Note: the PDK is modified. The flow below ran on ASAP7 with modified .lib files, in which the cells' delays, pin capacitances and power were randomly rescaled. The results are therefore not those of the original ASAP7. The other PDK files (.lef, .gds, wire RC) are unchanged.

**src/rtl/mux_pkg.sv**
```systemverilog
// Shared types and helpers for the MUX8 serializer controller and its selector.
package mux_pkg;

    localparam int unsigned WORD_W = 8;
    localparam int unsigned SEL_W  = 3;

    typedef enum logic {
        ST_IDLE  = 1'b0,
        ST_SHIFT = 1'b1
    } state_t;

    // Select index for the first bit of a word.
    function automatic logic [SEL_W-1:0] first_sel(input logic lsb_first);
        return lsb_first ? SEL_W'(0) : SEL_W'(WORD_W - 1);
    endfunction

    // Step the select one position in the shift direction.
    function automatic logic [SEL_W-1:0] next_sel(input logic [SEL_W-1:0] sel,
                                                 input logic            lsb_first);
        return lsb_first ? sel + SEL_W'(1) : sel - SEL_W'(1);
    endfunction

endpackage

```
**src/rtl/mux8_serializer_ctrl.sv**
```systemverilog
// Holds a byte on the MUX8 inputs, walks the select through all eight positions
// and registers the selected bit as a serial stream with valid/last flags.
module mux8_serializer_ctrl
    import mux_pkg::*;
#(
    parameter bit          LSB_FIRST = 1'b1,
    parameter int unsigned DIV       = 1
)
(
    input  logic              clk,
    input  logic              rst_n,
    input  logic [WORD_W-1:0] load_data,
    input  logic              load_valid,
    output logic              load_ready,
    input  logic              abort,
    output logic [WORD_W-1:0] mux_in,
    output logic [SEL_W-1:0]  mux_sel,
    input  logic              mux_out,
    output logic              ser_bit,
    output logic              ser_valid,
    output logic              ser_last,
    output logic              busy
);

    localparam int unsigned      DIV_W    = $clog2(DIV + 1);
    localparam logic [DIV_W-1:0] DIV_LAST = DIV_W'(DIV - 1);
    localparam logic [SEL_W-1:0] LAST_BIT = SEL_W'(WORD_W - 1);

    state_t            state, state_d;
    logic [WORD_W-1:0] mux_in_d;
    logic [SEL_W-1:0]  mux_sel_d;
    logic [SEL_W-1:0]  bit_cnt, bit_cnt_d;
    logic [DIV_W-1:0]  div_cnt, div_cnt_d;
    logic              ser_bit_d, ser_valid_d, ser_last_d, busy_d;
    logic              tick, word_end, accept;

    // Bit-end tick and the back-to-back acceptance window it opens on the last bit.
    assign tick       = (state == ST_SHIFT) && (div_cnt == DIV_LAST);
    assign word_end   = tick && (bit_cnt == LAST_BIT);
    assign load_ready = !abort && ((state == ST_IDLE) || word_end);
    assign accept     = load_ready && load_valid;

    always_ff @(posedge clk or negedge rst_n) begin
        if (!rst_n) begin
            state     <= ST_IDLE;
            mux_in    <= '0;
            mux_sel   <= first_sel(LSB_FIRST);
            bit_cnt   <= '0;
            div_cnt   <= '0;
            ser_bit   <= 1'b0;
            ser_valid <= 1'b0;
            ser_last  <= 1'b0;
            busy      <= 1'b0;
        end else begin
            state     <= state_d;
            mux_in    <= mux_in_d;
            mux_sel   <= mux_sel_d;
            bit_cnt   <= bit_cnt_d;
            div_cnt   <= div_cnt_d;
            ser_bit   <= ser_bit_d;
            ser_valid <= ser_valid_d;
            ser_last  <= ser_last_d;
            busy      <= busy_d;
        end
    end

    always_comb begin
        state_d     = state;
        mux_in_d    = mux_in;
        mux_sel_d   = mux_sel;
        bit_cnt_d   = bit_cnt;
        div_cnt_d   = div_cnt;
        ser_bit_d   = ser_bit;
        ser_valid_d = 1'b0;
        ser_last_d  = 1'b0;

        case (state)
            ST_IDLE: begin
                state_d = ST_IDLE;
            end
            ST_SHIFT: begin
                // Abort suppresses the tick sample and any reload in the same cycle.
                if (abort) begin
                    state_d = ST_IDLE;
                end else begin
                    div_cnt_d = div_cnt + DIV_W'(1);
                    if (tick) begin
                        ser_bit_d   = mux_out;
                        ser_valid_d = 1'b1;
                        ser_last_d  = word_end;
                        div_cnt_d   = '0;
                        bit_cnt_d   = bit_cnt + SEL_W'(1);
                        if (word_end) begin
                            state_d = ST_IDLE;
                        end else begin
                            mux_sel_d = next_sel(mux_sel, LSB_FIRST);
                        end
                    end
                end
            end
            default: begin
                state_d = ST_IDLE;
            end
        endcase

        if (accept) begin
            state_d   = ST_SHIFT;
            mux_in_d  = load_data;
            mux_sel_d = first_sel(LSB_FIRST);
            bit_cnt_d = '0;
            div_cnt_d = '0;
        end

        busy_d = (state_d == ST_SHIFT);
    end

endmodule

```
**config.mk**
```make
export PLATFORM = asap7
export DESIGN_NAME = mux8_serializer_ctrl
export DESIGN_NICKNAME = d
export VERILOG_FILES = /design/src/rtl/mux_pkg.sv /design/src/rtl/mux8_serializer_ctrl.sv
export SDC_FILE = /design/constraint.sdc
export NUM_CORES = 1
export LEC_CHECK = 0
export ABC_AREA = 1
export BC_NLDM_LIB_FILES = /design/modified/asap7sc7p5t_AO_RVT_FF_nldm_211120.lib /design/modified/asap7sc7p5t_INVBUF_RVT_FF_nldm_220122.lib /design/modified/asap7sc7p5t_OA_RVT_FF_nldm_211120.lib /design/modified/asap7sc7p5t_SIMPLE_RVT_FF_nldm_211120.lib /design/modified/asap7sc7p5t_SEQ_RVT_FF_nldm_220123.lib
export BUFFER_PORTS_ARGS = -buffer_cell BUFx4_ASAP7_75t_R
export CAP_MARGIN = 20
export CORE_MARGIN = 1.5
export CORE_UTILIZATION = 48
export CORNER = BC
export DETAILED_ROUTE_END_ITERATION = 8
export PLACE_DENSITY = 0.77
export SYNTH_ARGS = -nofsm -noshare
export SYNTH_HDL_FRONTEND = slang
export SYNTH_SLANG_ARGS = --single-unit
```
**constraint.sdc**
```tcl
# times in ps, capacitances in fF
create_clock -name clk -period 120 [get_ports clk]
set_input_delay 12 -clock clk [delete_from_list [all_inputs] [get_ports clk]]
set_output_delay 12 -clock clk [all_outputs]
set_load 2 [all_outputs]
```
**asap7_excerpts/config.mk**
```make
# From asap7/config.mk (excerpt)
# The design's config.mk overrides what is set with ?=.
export DONT_USE_CELLS          = *x1p*_ASAP7* *xp*_ASAP7*
export DONT_USE_CELLS          += SDF* ICG*
export IO_PLACER_H             ?= M4
export IO_PLACER_V             ?= M5
export MIN_ROUTING_LAYER       ?= M2
export MIN_CLK_ROUTING_LAYER   ?= M4
export MAX_ROUTING_LAYER       ?= M7
```
**asap7_excerpts/tech.lef**
```lef
# From asap7/lef/asap7_tech_1x_201209.lef (excerpt)
LAYER M1
  TYPE ROUTING ;
  DIRECTION VERTICAL ;
  PITCH 0.036 ;
  WIDTH 0.018 ;
END M1
LAYER M2
  TYPE ROUTING ;
  DIRECTION HORIZONTAL ;
  WIDTH 0.018 ;
  PITCH 0.045 0.036 ;
END M2
LAYER M3
  TYPE ROUTING ;
  DIRECTION VERTICAL ;
  PITCH 0.036 ;
  WIDTH 0.018 ;
END M3
LAYER M4
  TYPE ROUTING ;
  DIRECTION HORIZONTAL ;
  PITCH 0.048 ;
  WIDTH 0.024 ;
END M4
LAYER M5
  TYPE ROUTING ;
  DIRECTION VERTICAL ;
  PITCH 0.048 ;
  WIDTH 0.024 ;
END M5
LAYER M6
  TYPE ROUTING ;
  DIRECTION HORIZONTAL ;
  PITCH 0.064 ;
  WIDTH 0.032 ;
END M6
LAYER M7
  TYPE ROUTING ;
  DIRECTION VERTICAL ;
  PITCH 0.064 ;
  WIDTH 0.032 ;
  TYPE ROUTING ;
  DIRECTION VERTICAL ;
END M7
# From asap7/lef/asap7sc7p5t_28_R_1x_220121a.lef (excerpt)
SITE asap7sc7p5t
  CLASS CORE ;
  SIZE 0.054 BY 0.270 ;
END asap7sc7p5t
```
**asap7_excerpts/setRC.tcl**
```tcl
# From asap7/setRC.tcl (excerpt)
# Resistance in kohm and capacitance in fF, per um of wire. Final timing uses extracted values instead.
set_layer_rc -layer M2 -resistance 4.62311E-02 -capacitance 1.84542E-01
set_layer_rc -layer M3 -resistance 3.63251E-02 -capacitance 1.53955E-01
set_layer_rc -layer M4 -resistance 2.03083E-02 -capacitance 1.89434E-01
set_layer_rc -layer M5 -resistance 1.93005E-02 -capacitance 1.71593E-01
set_layer_rc -layer M6 -resistance 1.18619E-02 -capacitance 1.76146E-01
set_layer_rc -layer M7 -resistance 1.25311E-02 -capacitance 1.47030E-01
set_wire_rc -signal -resistance 3.23151E-02 -capacitance 1.73323E-01
set_wire_rc -clock -resistance 5.13971E-02 -capacitance 1.44549E-01
```
**asap7_excerpts/modified/cells.lib**
```liberty
/* modified .lib: these are not the original PDK's values */
/* An excerpt, not the whole library; the values are the modified ones that the flow read. It holds,
   for a selection of cell families, the type with the most total area after synthesis. Some cells
   of the worst setup path after synthesis are included. Delay tables are given for some arcs of
   that path, cut to the rows and columns near its slews and loads. Of an arc's conditions, only
   those that set its delay on the path are kept. The other tables are samples, cut to their first
   index points. Units and nominal conditions, the same in each file, are given once. Everything
   else is left out. */
/* /design/modified/asap7sc7p5t_AO_RVT_FF_nldm_211120.lib (modified) */
library (asap7sc7p5t_AO_RVT_FF_nldm_211120) {
  delay_model : table_lookup;
  capacitive_load_unit (1,ff);
  leakage_power_unit : "1pW";
  time_unit : "1ps";
  voltage_unit : "1V";
  input_threshold_pct_fall : 50;
  input_threshold_pct_rise : 50;
  nom_voltage : 0.77;
  output_threshold_pct_fall : 50;
  output_threshold_pct_rise : 50;
  slew_lower_threshold_pct_fall : 10;
  slew_lower_threshold_pct_rise : 10;
  slew_upper_threshold_pct_fall : 90;
  slew_upper_threshold_pct_rise : 90;
  lu_table_template (delay_template_7x7_x1) {
    variable_1 : input_net_transition;
    variable_2 : total_output_net_capacitance;
  }
  power_lut_template (power_template_7x7_x1) {
    variable_1 : input_transition_time;
    variable_2 : total_output_net_capacitance;
  }
  cell (AO21x1_ASAP7_75t_R) {
    area : 0.08748;
    leakage_power () {
      value : 74.6337;
    }
    pin (Y) {
      direction : output;
      function : "(A1 * A2) + (B)";
      max_capacitance : 46.08;
      internal_power () {
        related_pin : "B";
        when : "(!A1 * !A2)";
        rise_power (power_template_7x7_x1) {
          index_1 ("5, 10");
          index_2 ("0.72, 1.44");
          values ( \
            "0.130791, 0.136944", \
            "0.124511, 0.129574" \
          );
        }
      }
    }
    pin (A1) {
      direction : input;
      capacitance : 0.657208;
    }
    pin (A2) {
      direction : input;
      capacitance : 0.672223;
    }
    pin (B) {
      direction : input;
      capacitance : 0.672531;
    }
  }
  cell (AO21x2_ASAP7_75t_R) {
    area : 0.10206;
    pin (Y) {
      direction : output;
      function : "(A1 * A2) + (B)";
      max_capacitance : 92.16;
      timing () {
        related_pin : "B";
        timing_sense : positive_unate;
        timing_type : combinational;
        when : "(!A1 * !A2)";
        cell_rise (delay_template_7x7_x1) {
          index_1 ("5, 10");
          index_2 ("1.44, 2.88");
          values ( \
            "9.43768, 11.199", \
            "10.6597, 12.4126" \
          );
        }
      }
    }
    pin (A1) {
      direction : input;
      capacitance : 0.656813;
    }
    pin (A2) {
      direction : input;
      capacitance : 0.673691;
    }
    pin (B) {
      direction : input;
      capacitance : 0.67396;
    }
  }
}
/* /design/modified/asap7sc7p5t_INVBUF_RVT_FF_nldm_220122.lib (modified) */
library (asap7sc7p5t_INVBUF_RVT_FF_nldm_211120) {
  lu_table_template (delay_template_7x7_x1) {
    variable_1 : input_net_transition;
    variable_2 : total_output_net_capacitance;
  }
  cell (BUFx12f_ASAP7_75t_R) {
    area : 0.26244;
    leakage_power () {
      value : 819.32;
    }
    pin (Y) {
      direction : output;
      function : "A";
      max_capacitance : 368.64;
      timing () {
        related_pin : "A";
        timing_sense : positive_unate;
        timing_type : combinational;
        cell_fall (delay_template_7x7_x1) {
          index_1 ("10, 20, 40, 80");
          index_2 ("5.76, 11.52");
          values ( \
            "12.6079, 14.1987", \
            "15.3469, 16.95", \
            "19.3141, 20.9994", \
            "24.9037, 26.6859" \
          );
        }
      }
    }
    pin (A) {
      direction : input;
      capacitance : 2.75786;
    }
  }
  cell (INVx1_ASAP7_75t_R) {
    area : 0.04374;
    leakage_power () {
      value : 52.1859;
    }
    pin (Y) {
      direction : output;
      function : "!A";
      max_capacitance : 46.08;
      timing () {
        related_pin : "A";
        timing_sense : negative_unate;
        timing_type : combinational;
        cell_rise (delay_template_7x7_x1) {
          index_1 ("5, 10");
          index_2 ("0.72, 1.44");
          values ( \
            "3.96401, 5.47127", \
            "5.09206, 6.75476" \
          );
        }
      }
    }
    pin (A) {
      direction : input;
      capacitance : 0.847808;
    }
  }
}
/* /design/modified/asap7sc7p5t_OA_RVT_FF_nldm_211120.lib (modified) */
library (asap7sc7p5t_OA_RVT_FF_nldm_211120) {
  lu_table_template (delay_template_7x7_x1) {
    variable_1 : input_net_transition;
    variable_2 : total_output_net_capacitance;
  }
  cell (OAI21x1_ASAP7_75t_R) {
    area : 0.11664;
    leakage_power () {
      value : 80.5856;
    }
    pin (Y) {
      direction : output;
      function : "(!A1 * !A2) + (!B)";
      max_capacitance : 46.08;
      timing () {
        related_pin : "A2";
        timing_sense : negative_unate;
        timing_type : combinational;
        cell_fall (delay_template_7x7_x1) {
          index_1 ("10, 20");
          index_2 ("0.72, 1.44, 2.88");
          values ( \
            "5.27992, 6.46716, 8.66153", \
            "6.27417, 7.61565, 10.0246" \
          );
        }
      }
    }
    pin (A1) {
      direction : input;
      capacitance : 1.17725;
    }
    pin (A2) {
      direction : input;
      capacitance : 1.02497;
    }
    pin (B) {
      direction : input;
      capacitance : 1.30995;
    }
  }
}
/* /design/modified/asap7sc7p5t_SIMPLE_RVT_FF_nldm_211120.lib (modified) */
library (asap7sc7p5t_SIMPLE_RVT_FF_nldm_250407) {
  lu_table_template (delay_template_7x7) {
    variable_1 : input_net_transition;
    variable_2 : total_output_net_capacitance;
  }
  power_lut_template (power_template_7x7) {
    variable_1 : input_transition_time;
    variable_2 : total_output_net_capacitance;
  }
  cell (AND3x1_ASAP7_75t_R) {
    area : 0.08748;
    cell_leakage_power : 70.2857;
    leakage_power () {
      value : 70.2857;
    }
    pin (Y) {
      direction : output;
      function : "(A * B * C)";
      max_capacitance : 46.08;
      timing () {
        related_pin : "A";
        timing_sense : positive_unate;
        timing_type : combinational;
        cell_rise (delay_template_7x7) {
          index_1 ("5, 10, 20");
          index_2 ("0.72, 1.44");
          values ( \
            "13.1482, 15.2851", \
            "14.1964, 16.3214", \
            "16.2742, 18.4104" \
          );
        }
      }
    }
    pin (A) {
      direction : input;
      capacitance : 0.77092;
    }
    pin (B) {
      direction : input;
      capacitance : 0.722687;
    }
    pin (C) {
      direction : input;
      capacitance : 0.761592;
    }
  }
  cell (NAND2x1_ASAP7_75t_R) {
    area : 0.08748;
    pin (Y) {
      direction : output;
      function : "(!A) + (!B)";
      max_capacitance : 46.08;
      timing () {
        related_pin : "B";
        timing_sense : negative_unate;
        timing_type : combinational;
        cell_rise (delay_template_7x7) {
          index_1 ("10, 20, 40");
          index_2 ("1.44, 2.88, 5.76");
          values ( \
            "6.24733, 8.75083, 13.6266", \
            "8.0892, 10.8768, 15.7616", \
            "10.7037, 14.3633, 20.0885" \
          );
        }
      }
    }
    pin (A) {
      direction : input;
      capacitance : 1.35951;
    }
    pin (B) {
      direction : input;
      capacitance : 1.36149;
    }
  }
  cell (NAND3x1_ASAP7_75t_R) {
    area : 0.16038;
    cell_leakage_power : 93.8802;
    leakage_power () {
      value : 93.8802;
    }
    pin (Y) {
      direction : output;
      function : "(!A) + (!B) + (!C)";
      max_capacitance : 46.08;
    }
    pin (A) {
      direction : input;
      capacitance : 1.79006;
    }
    pin (B) {
      direction : input;
      capacitance : 1.74127;
    }
    pin (C) {
      direction : input;
      capacitance : 1.6801;
    }
  }
  cell (NOR2x1_ASAP7_75t_R) {
    area : 0.08748;
    cell_leakage_power : 75.6903;
    leakage_power () {
      value : 75.6903;
    }
    pin (Y) {
      direction : output;
      function : "(!A * !B)";
      max_capacitance : 46.08;
      internal_power () {
        related_pin : "B";
        rise_power (power_template_7x7) {
          index_1 ("5, 10, 20");
          index_2 ("0.72, 1.44");
          values ( \
            "0.646882, 0.661832", \
            "0.630261, 0.642659", \
            "0.627324, 0.633615" \
          );
        }
      }
    }
    pin (A) {
      direction : input;
      capacitance : 1.08944;
    }
    pin (B) {
      direction : input;
      capacitance : 1.10419;
    }
  }
  cell (NOR2x2_ASAP7_75t_R) {
    area : 0.1458;
    pin (Y) {
      direction : output;
      function : "(!A * !B)";
      max_capacitance : 92.16;
      timing () {
        related_pin : "B";
        timing_sense : negative_unate;
        timing_type : combinational;
        cell_rise (delay_template_7x7) {
          index_1 ("5, 10");
          index_2 ("1.44, 2.88");
          values ( \
            "4.62852, 6.13283", \
            "5.68507, 7.28043" \
          );
        }
      }
    }
    pin (A) {
      direction : input;
      capacitance : 2.10831;
    }
    pin (B) {
      direction : input;
      capacitance : 2.22658;
    }
  }
  cell (OR4x1_ASAP7_75t_R) {
    area : 0.10206;
    cell_leakage_power : 117.459;
    leakage_power () {
      value : 117.459;
    }
    pin (Y) {
      direction : output;
      function : "(A) + (B) + (C) + (D)";
      max_capacitance : 46.08;
      timing () {
        related_pin : "A";
        timing_sense : positive_unate;
        timing_type : combinational;
        cell_rise (delay_template_7x7) {
          index_1 ("5, 10");
          index_2 ("0.72, 1.44, 2.88");
          values ( \
            "6.64561, 8.01775, 10.5911", \
            "7.59515, 8.96894, 11.5498" \
          );
        }
      }
    }
    pin (A) {
      direction : input;
      capacitance : 0.913133;
    }
    pin (B) {
      direction : input;
      capacitance : 0.852967;
    }
    pin (C) {
      direction : input;
      capacitance : 0.851144;
    }
    pin (D) {
      direction : input;
      capacitance : 0.876316;
    }
  }
  cell (TIEHIx1_ASAP7_75t_R) {
    area : 0.04374;
    cell_leakage_power : 1.55672;
    leakage_power () {
      value : 1.55672;
    }
    pin (H) {
      direction : output;
      function : "1";
    }
  }
  cell (XNOR2x2_ASAP7_75t_R) {
    area : 0.16038;
    cell_leakage_power : 166.714;
    leakage_power () {
      value : 166.714;
    }
    pin (Y) {
      direction : output;
      function : "(A * B) + (!A * !B)";
      max_capacitance : 92.16;
      timing () {
        related_pin : "A";
        timing_sense : non_unate;
        timing_type : combinational;
        cell_rise (delay_template_7x7) {
          index_1 ("5, 10");
          index_2 ("1.44, 2.88");
          values ( \
            "12.0265, 13.3416", \
            "12.6966, 14.0148" \
          );
        }
      }
    }
    pin (A) {
      direction : input;
      capacitance : 1.30951;
    }
    pin (B) {
      direction : input;
      capacitance : 1.22735;
    }
  }
}
/* /design/modified/asap7sc7p5t_SEQ_RVT_FF_nldm_220123.lib (modified) */
library (asap7sc7p5t_SEQ_RVT_FF_nldm_220123) {
  lu_table_template (delay_template_7x7) {
    variable_1 : input_net_transition;
    variable_2 : total_output_net_capacitance;
  }
  power_lut_template (passive_power_template_7x1) {
    variable_1 : input_transition_time;
  }
  cell (DFFASRHQNx1_ASAP7_75t_R) {
    area : 0.37908;
    leakage_power () {
      value : 278.38;
    }
    pin (QN) {
      direction : output;
      function : "IQN";
      max_capacitance : 46.08;
      timing () {
        related_pin : "CLK";
        timing_sense : non_unate;
        timing_type : rising_edge;
        cell_rise (delay_template_7x7) {
          index_1 ("5, 10");
          index_2 ("2.88, 5.76, 11.52");
          values ( \
            "31.4877, 38.0687, 49.2636", \
            "32.5267, 39.1064, 50.3264" \
          );
        }
      }
    }
    pin (CLK) {
      direction : input;
      capacitance : 0.467931;
      internal_power () {
        when : "(!D * !RESETN * !SETN * !QN)";
        rise_power (passive_power_template_7x1) {
          index_1 ("5, 10, 20");
          values ( \
            "0.331155, 0.326363, 0.321722" \
          );
        }
      }
    }
    pin (D) {
      direction : input;
      capacitance : 0.579789;
    }
    pin (RESETN) {
      direction : input;
      capacitance : 0.746705;
    }
    pin (SETN) {
      direction : input;
      capacitance : 1.08295;
    }
    ff (IQN,IQNN) {
      clear : "!SETN";
      clocked_on : "CLK";
      next_state : "!D";
      preset : "!RESETN";
    }
  }
}
```
# results with the modified .lib
-- After elaboration in Yosys (flattened, before gate mapping)
Index checks and enable logic that the tools add are counted.
- input bits: 13
- word-level logic and storage cells: 53
- output and inout port bits: 16
- flip-flop bits (word level): 19
- eq/ne operators: 3
- multiplexer cells: 24
- bitwise operators: 3
- reduce and logical (&&, ||, !) cells: 12
- add/subtract/negate cells: 3
- operator list (operator ; count):
    $mux W3 ; 9
    $mux W1 ; 14
    $add A3 B1 Y3 const B ; 2
    $reduce_and A3 Y1 ; 2
    $logic_and A1 B1 Y1 ; 4
    $ne A2 B1 Y1 const B ; 2
    $reduce_and A4 Y1 ; 1
    $reduce_bool A2 Y1 ; 2
    $eq A3 B3 Y1 const B ; 1
    $not A1 Y1 ; 3
    $pmux W1 S2 ; 1
    $reduce_and A2 Y1 ; 1
    $add A1 B1 Y1 const B ; 1
    $logic_not A1 Y1 ; 1
    $logic_or A1 B1 Y1 ; 1

-- Logic depth before layout (Yosys ltp)
- depth after elaboration: 8
- gate-level depth with buffers: 8
- gate-level depth less buffers: 7

-- Least setup slack after synthesis
OpenSTA, ideal clock, no wires.
- path kind: reg-to-reg
- start point: reg bit_cnt[0]
- end point: reg mux_in[3]
- setup time: 9.9 ps
- path buffers: 1
- required time: 110.1 ps
- path slack: -8.9 ps
- arrival: 119.0 ps
- stages on the path, launching flop included: 9
- period minus slack after synthesis: 128.9 ps
- cell sequence: DFFASRHQNx1 > NOR2x2 > NAND2x1 > OAI21x1 > NAND2x1 > NOR2x2 > BUFx12f > NOR2x2 > AO21x2
- cells in the longest elaborated chain, start to end: 5
- ends and longest elaborated chain (item ; line ; source):
    start: declaration ; mux8_serializer_ctrl.sv:32 ; logic [SEL_W-1:0] bit_cnt, bit_cnt_d;
    start signal: assignment ; mux8_serializer_ctrl.sv:58 ; bit_cnt <= bit_cnt_d;
    $eq A3 B3 Y1 ; mux8_serializer_ctrl.sv:39 ; assign word_end = tick && (bit_cnt == LAST_BIT);
    $logic_and A1 B1 Y1 ; mux8_serializer_ctrl.sv:39 ;
    $logic_or A1 B1 Y1 ; mux8_serializer_ctrl.sv:40 ; assign load_ready = !abort && ((state == ST_IDLE) || word_end);
    $logic_and A1 B1 Y1 ; mux8_serializer_ctrl.sv:40 ;
    $logic_and A1 B1 Y1 ; mux8_serializer_ctrl.sv:41 ; assign accept = load_ready && load_valid;
    end signal: assignment ; mux8_serializer_ctrl.sv:56 ; mux_in <= mux_in_d;
    end: declaration ; mux8_serializer_ctrl.sv:16 ; output logic [WORD_W-1:0] mux_in,
No other way between the ends.
A chain may end at the register's enable or synchronous reset.

-- Worst setup path after layout
- start point: reg bit_cnt[2]
- end point: reg mux_in[3]
The elaborated chain is that of the path after synthesis.

-- Cells and area after synthesis, for the excerpt's cell types
- instances and area (cell type ; count ; total area (µm²)):
    DFFASRHQNx1 ; 19 ; 7.203
    NOR2x1 ; 12 ; 1.050
    AO21x1 ; 10 ; 0.875
    INVx1 ; 20 ; 0.875
    NAND3x1 ; 4 ; 0.642
    NAND2x1 ; 7 ; 0.612
    OAI21x1 ; 5 ; 0.583
    NOR2x2 ; 3 ; 0.437
    BUFx12f ; 1 ; 0.262
    AND3x1 ; 2 ; 0.175
    XNOR2x2 ; 1 ; 0.160
    AO21x2 ; 1 ; 0.102
    OR4x1 ; 1 ; 0.102
    TIEHIx1 ; 1 ; 0.044
    types not in the excerpt (8) ; 14 ; 1.545
    all cells ; 101 ; 14.667

-- Cell delays on the worst setup path before layout
OpenSTA, ideal clock, no wires.
- path kind: reg-to-reg
- clock arrival at the launching flip-flop: 0.0 ps
- arcs (cell type ; timing arc ; edges ; slew at the input (ps) ; fanout ; load capacitance (fF) ; cell delay (ps) ; arrival at the output (ps)):
    DFFASRHQNx1 ; CLK to QN ; rise to rise ; 0.0 ; 4 ; 5.20 ; 35.8 ; 35.8
    NOR2x2 ; B to Y ; rise to fall ; 27.6 ; 3 ; 3.82 ; 10.8 ; 46.6
    NAND2x1 ; B to Y ; fall to rise ; 13.2 ; 2 ; 2.08 ; 8.0 ; 54.6
    OAI21x1 ; A2 to Y ; rise to fall ; 11.9 ; 2 ; 2.52 ; 8.4 ; 62.9
    NAND2x1 ; B to Y ; fall to rise ; 12.8 ; 2 ; 3.25 ; 10.0 ; 72.9
    NOR2x2 ; B to Y ; rise to fall ; 15.5 ; 9 ; 11.32 ; 16.0 ; 88.9
    BUFx12f ; A to Y ; fall to fall ; 25.2 ; 10 ; 8.63 ; 17.2 ; 106.1
    NOR2x2 ; B to Y ; fall to rise ; 7.7 ; 1 ; 0.67 ; 4.4 ; 110.4
    AO21x2 ; B to Y ; rise to rise ; 5.9 ; 1 ; 0.58 ; 8.6 ; 119.0
- arrival: 119.0 ps
- required time: 110.1 ps
- path slack: -8.9 ps

# results with the modified .lib
==> summary.md <==
| Metric | Value |
|---|---|
| Reg2reg start | `bit_cnt[2]$_DFFE_PN0P_` |
| Later-pin clock latency in the skew report | `a little over 30 ps` |
| Post-Syn Instances | `101` |
| Synth top area cells | `DFFASRHQNx1 (49%), NOR2x1 (7.2%), AO21x1 (6.0%)` |
| Root buf cell | `BUFx2` |
| Cell area power density | `34400 mW/mm^2` |
| Routed vias/inst | `a little over 5` |
| Fmax | `7.77 GHz` |
| Critical Path Start Type | `register` |
| Most frequent cells in the layout | `BUFx4 (27), INVx1 (20), DFFASRHQNx1 (19), TIEHIx1 (19), BUFx2 (17)` |
| CP Max Fanout | `6` |
| R2R depth | `9` |
| Placed cells | `roughly 190` |
| Sw Share | `0.387` |
| Port Buffers | `28` |
| Clock network power share | `0.160` |
| Final core utilization | `0.743` |
| Gr ovfl total | `0` |
| PnR worst setup slack | `-8.63 ps` |
| First-pass GRT wire length | `~470 um` |
| H-tree levels | `1` |
| Initial Utilization | `0.493` |
| Placer Congestion | `between 0.5 and 0.6` |
| WL final | `between 200 and 300 um` |
| Filler instances | `roughly 160` |
| Commonest non-fill, non-tap cell in the layout | `BUFx4` |
| Failing checks | `negative setup slack` |
| Area grow syn2layout | `50.7%` |
| Post-DP HPWL | `226 um` |
| Yosys warning total | `1` |
| VDD IR-drop max | `0.0168 V` |
| Gr usage total | `0.0525` |
| R2R Setup Slk | `-9 ps` |
| Sw Pwr | `between 0.2 and 0.3 mW` |
| Final #Nets | `~190` |
| CP Class | `register to register` |
| # rows | `20` |
| Multi-input gate area | `~6 sq um` |
| Final Setup Violations | `14` |
| Internal | `roughly 0.47 mW` |
| CP endpoint kind | `register` |
| Clock sink count | `19` |
| Core Region | `slightly below 30 sq um` |
| Max-cap violations | `0` |
| CTS tree | `done` |
| Layout cell share with drive strength beyond 1 | `0.404` |
| Rel. slew slack | `0.835` |
| DRC | `0` |
| Final Hold Viols | `0` |
| Antenna Cells | `0` |
| Pin count of the biggest net entering global routing | `19` |
| Clk_skew | `~2.4 ps` |
| Hold Path Class | `input port to asynchronous set/reset pin` |
| Final slew viol count | `0` |
| Die height | `around 8.5 um` |
| Setup TNS | `-77.5 ps` |
| Synth cell types | `22` |
| Routed len/inst | `1.34 um` |
| Design Area, Final | `around 22 sq um` |
| Sequential cell area | `a little over 7 sq um` |
| CTS Buf Count | `3` |
| RSZ-0062 raised after global routing | `true` |
| Launch point of the worst path | `bit_cnt[2]$_DFFE_PN0P_` |
| Vias | `around 1100` |
| Comb pwr share | `0.456` |
| #FFs+latches synth | `19` |
| Seq/Total Area, Yosys | `0.491` |
| Clock slew at reported path FFs | `between 20 and 25 ps` |
| Area leader, netlist | `DFFASRHQNx1` |
| Die W | `8.53 um` |
| P_leak | `about 15 nW` |
| Reg2reg end | `mux_in[3]$_DFFE_PN0P_` |
| Req. time, crit path | `roughly 140 ps` |
| Post-synth top area share | `0.491` |
| Synth Cell Area | `between 10 and 15 sq um` |
| Seq pwr share | `0.384` |
| Status | `complete, but fails checks` |
| Worst slew pin tran | `about 53 ps` |
| CTS max path bufs | `2` |
| Final Cycle Share | `1.07` |
| I/O pin count | `29` |
| Avg Inst Size Synth | `between 0.1 and 0.15 sq um` |
| 1st-iter DRT viols | `20` |
| First-pass DRT Iterations | `2` |
| Final Power | `0.760 mW` |
| Remaining antenna violation count after routing | `0` |
| Worst path arrival time | `150 ps` |
| Number of global-route vias before repair | `about 1100` |
| Placed inst area | `about 20 sq um` |
| Min Clock Period, post-route | `about 130 ps` |
| Die area | `roughly 73 sq um` |
| Final Instance Count excl. Fillers | `between 200 and 250` |
## sequential cells by signal, indices dropped and copies added, names as in the netlist
name	cells
mux_sel	3
ser_valid	1
ser_bit	1
div_cnt	1
mux_in	8
ser_last	1
bit_cnt	3
state	1
## layer usage
layer / GRT usage / routed length (um)
M7: 0 / 0
M3: 0.113 / 155
M6: 0 / 0
M4: 0.0239 / 26
M2: 0.0963 / 94
M5: 0.0225 / 17
## kinds of logic after synthesis
group                  synth area share
AO/OA/AOI/OAI                     0.166
XOR/XNOR                         0.0219
buffers and inverters            0.0964
flip-flops                        0.491
other                           0.00298
AND/OR/NAND/NOR                   0.222
## synthesized netlist by cell type
library cell	number
INVx1	20
DFFASRHQNx1	19
NOR2x1	12
AO21x1	10
NAND2x1	7
AOI21x1	6
OAI21x1	5
NAND3x1	4
NOR2x2	3
AND3x1	2
BUFx2	2
AO21x2	1
AOI211x1	1
BUFx12f	1
INVx2	1
INVx3	1
NAND2x2	1
OR2x2	1
OR4x1	1
TIEHIx1	1
XNOR2x2	1
XOR2x2	1
## power groups by stage
stage               logic (mW)  clock network (mW)  registers (mW)
finish                   0.347               0.121           0.292
global route             0.362               0.131           0.295
CTS                      0.347               0.124           0.292
detailed placement       0.330                   0           0.298
global placement         0.325                   0           0.297
floorplan                0.224                   0           0.296
## through the flow
stage,setup WS [ps],hold slack [ps]
floorplan,-8.84,0.505
global placement,2.17,25.3
detailed placement,1.18,25.3
CTS,-8.43,0.807
global route,-13.7,-0.171
finish,-8.63,1.54
## area by class of cell
cell class	count	share of cell area
clock buffers	4	0.0165
inverters	22	0.0455
multi-input cells	56	0.272
flip-flops and latches	19	0.326
well taps	40	0.0528
tie cells	19	0.0376
repair buffers	58	0.250
## how the worst max path moves through the flow
stage,endpoint,slack [ps],cells after the start
after global routing,mux_in[3]$_DFFE_PN0P_,-14,9
final,mux_in[3]$_DFFE_PN0P_,-9,9
after detailed placement,mux_in[4]$_DFFE_PN0P_,1,8
after global placement,mux_in[2]$_DFFE_PN0P_,2,8
after floorplan,mux_in[3]$_DFFE_PN0P_,-9,8
after CTS,load_ready,-8,5
## critical path: stages (launching register included)
cell	delay, ps
DFFASRHQNx1	32
INVx1	7
BUFx3	12
NAND2x1	7
OAI21x1	8
NAND2x1	11
NOR2x2	10
BUFx6f	15
NOR2x2	5
AO21x2	9
## timing repair
action | 4_1_cts | 5_1_grt
setup buffers | 4 | 2
setup endpoints to repair | 6 | 13
hold buffers | 13 | 0
gates resized for setup | 2 | 1
pin swaps | 3 | 13
cloned | 1 | 0
hold endpoints to repair | 29 | 0
Note: power is estimated with default switching activity, not from simulation.
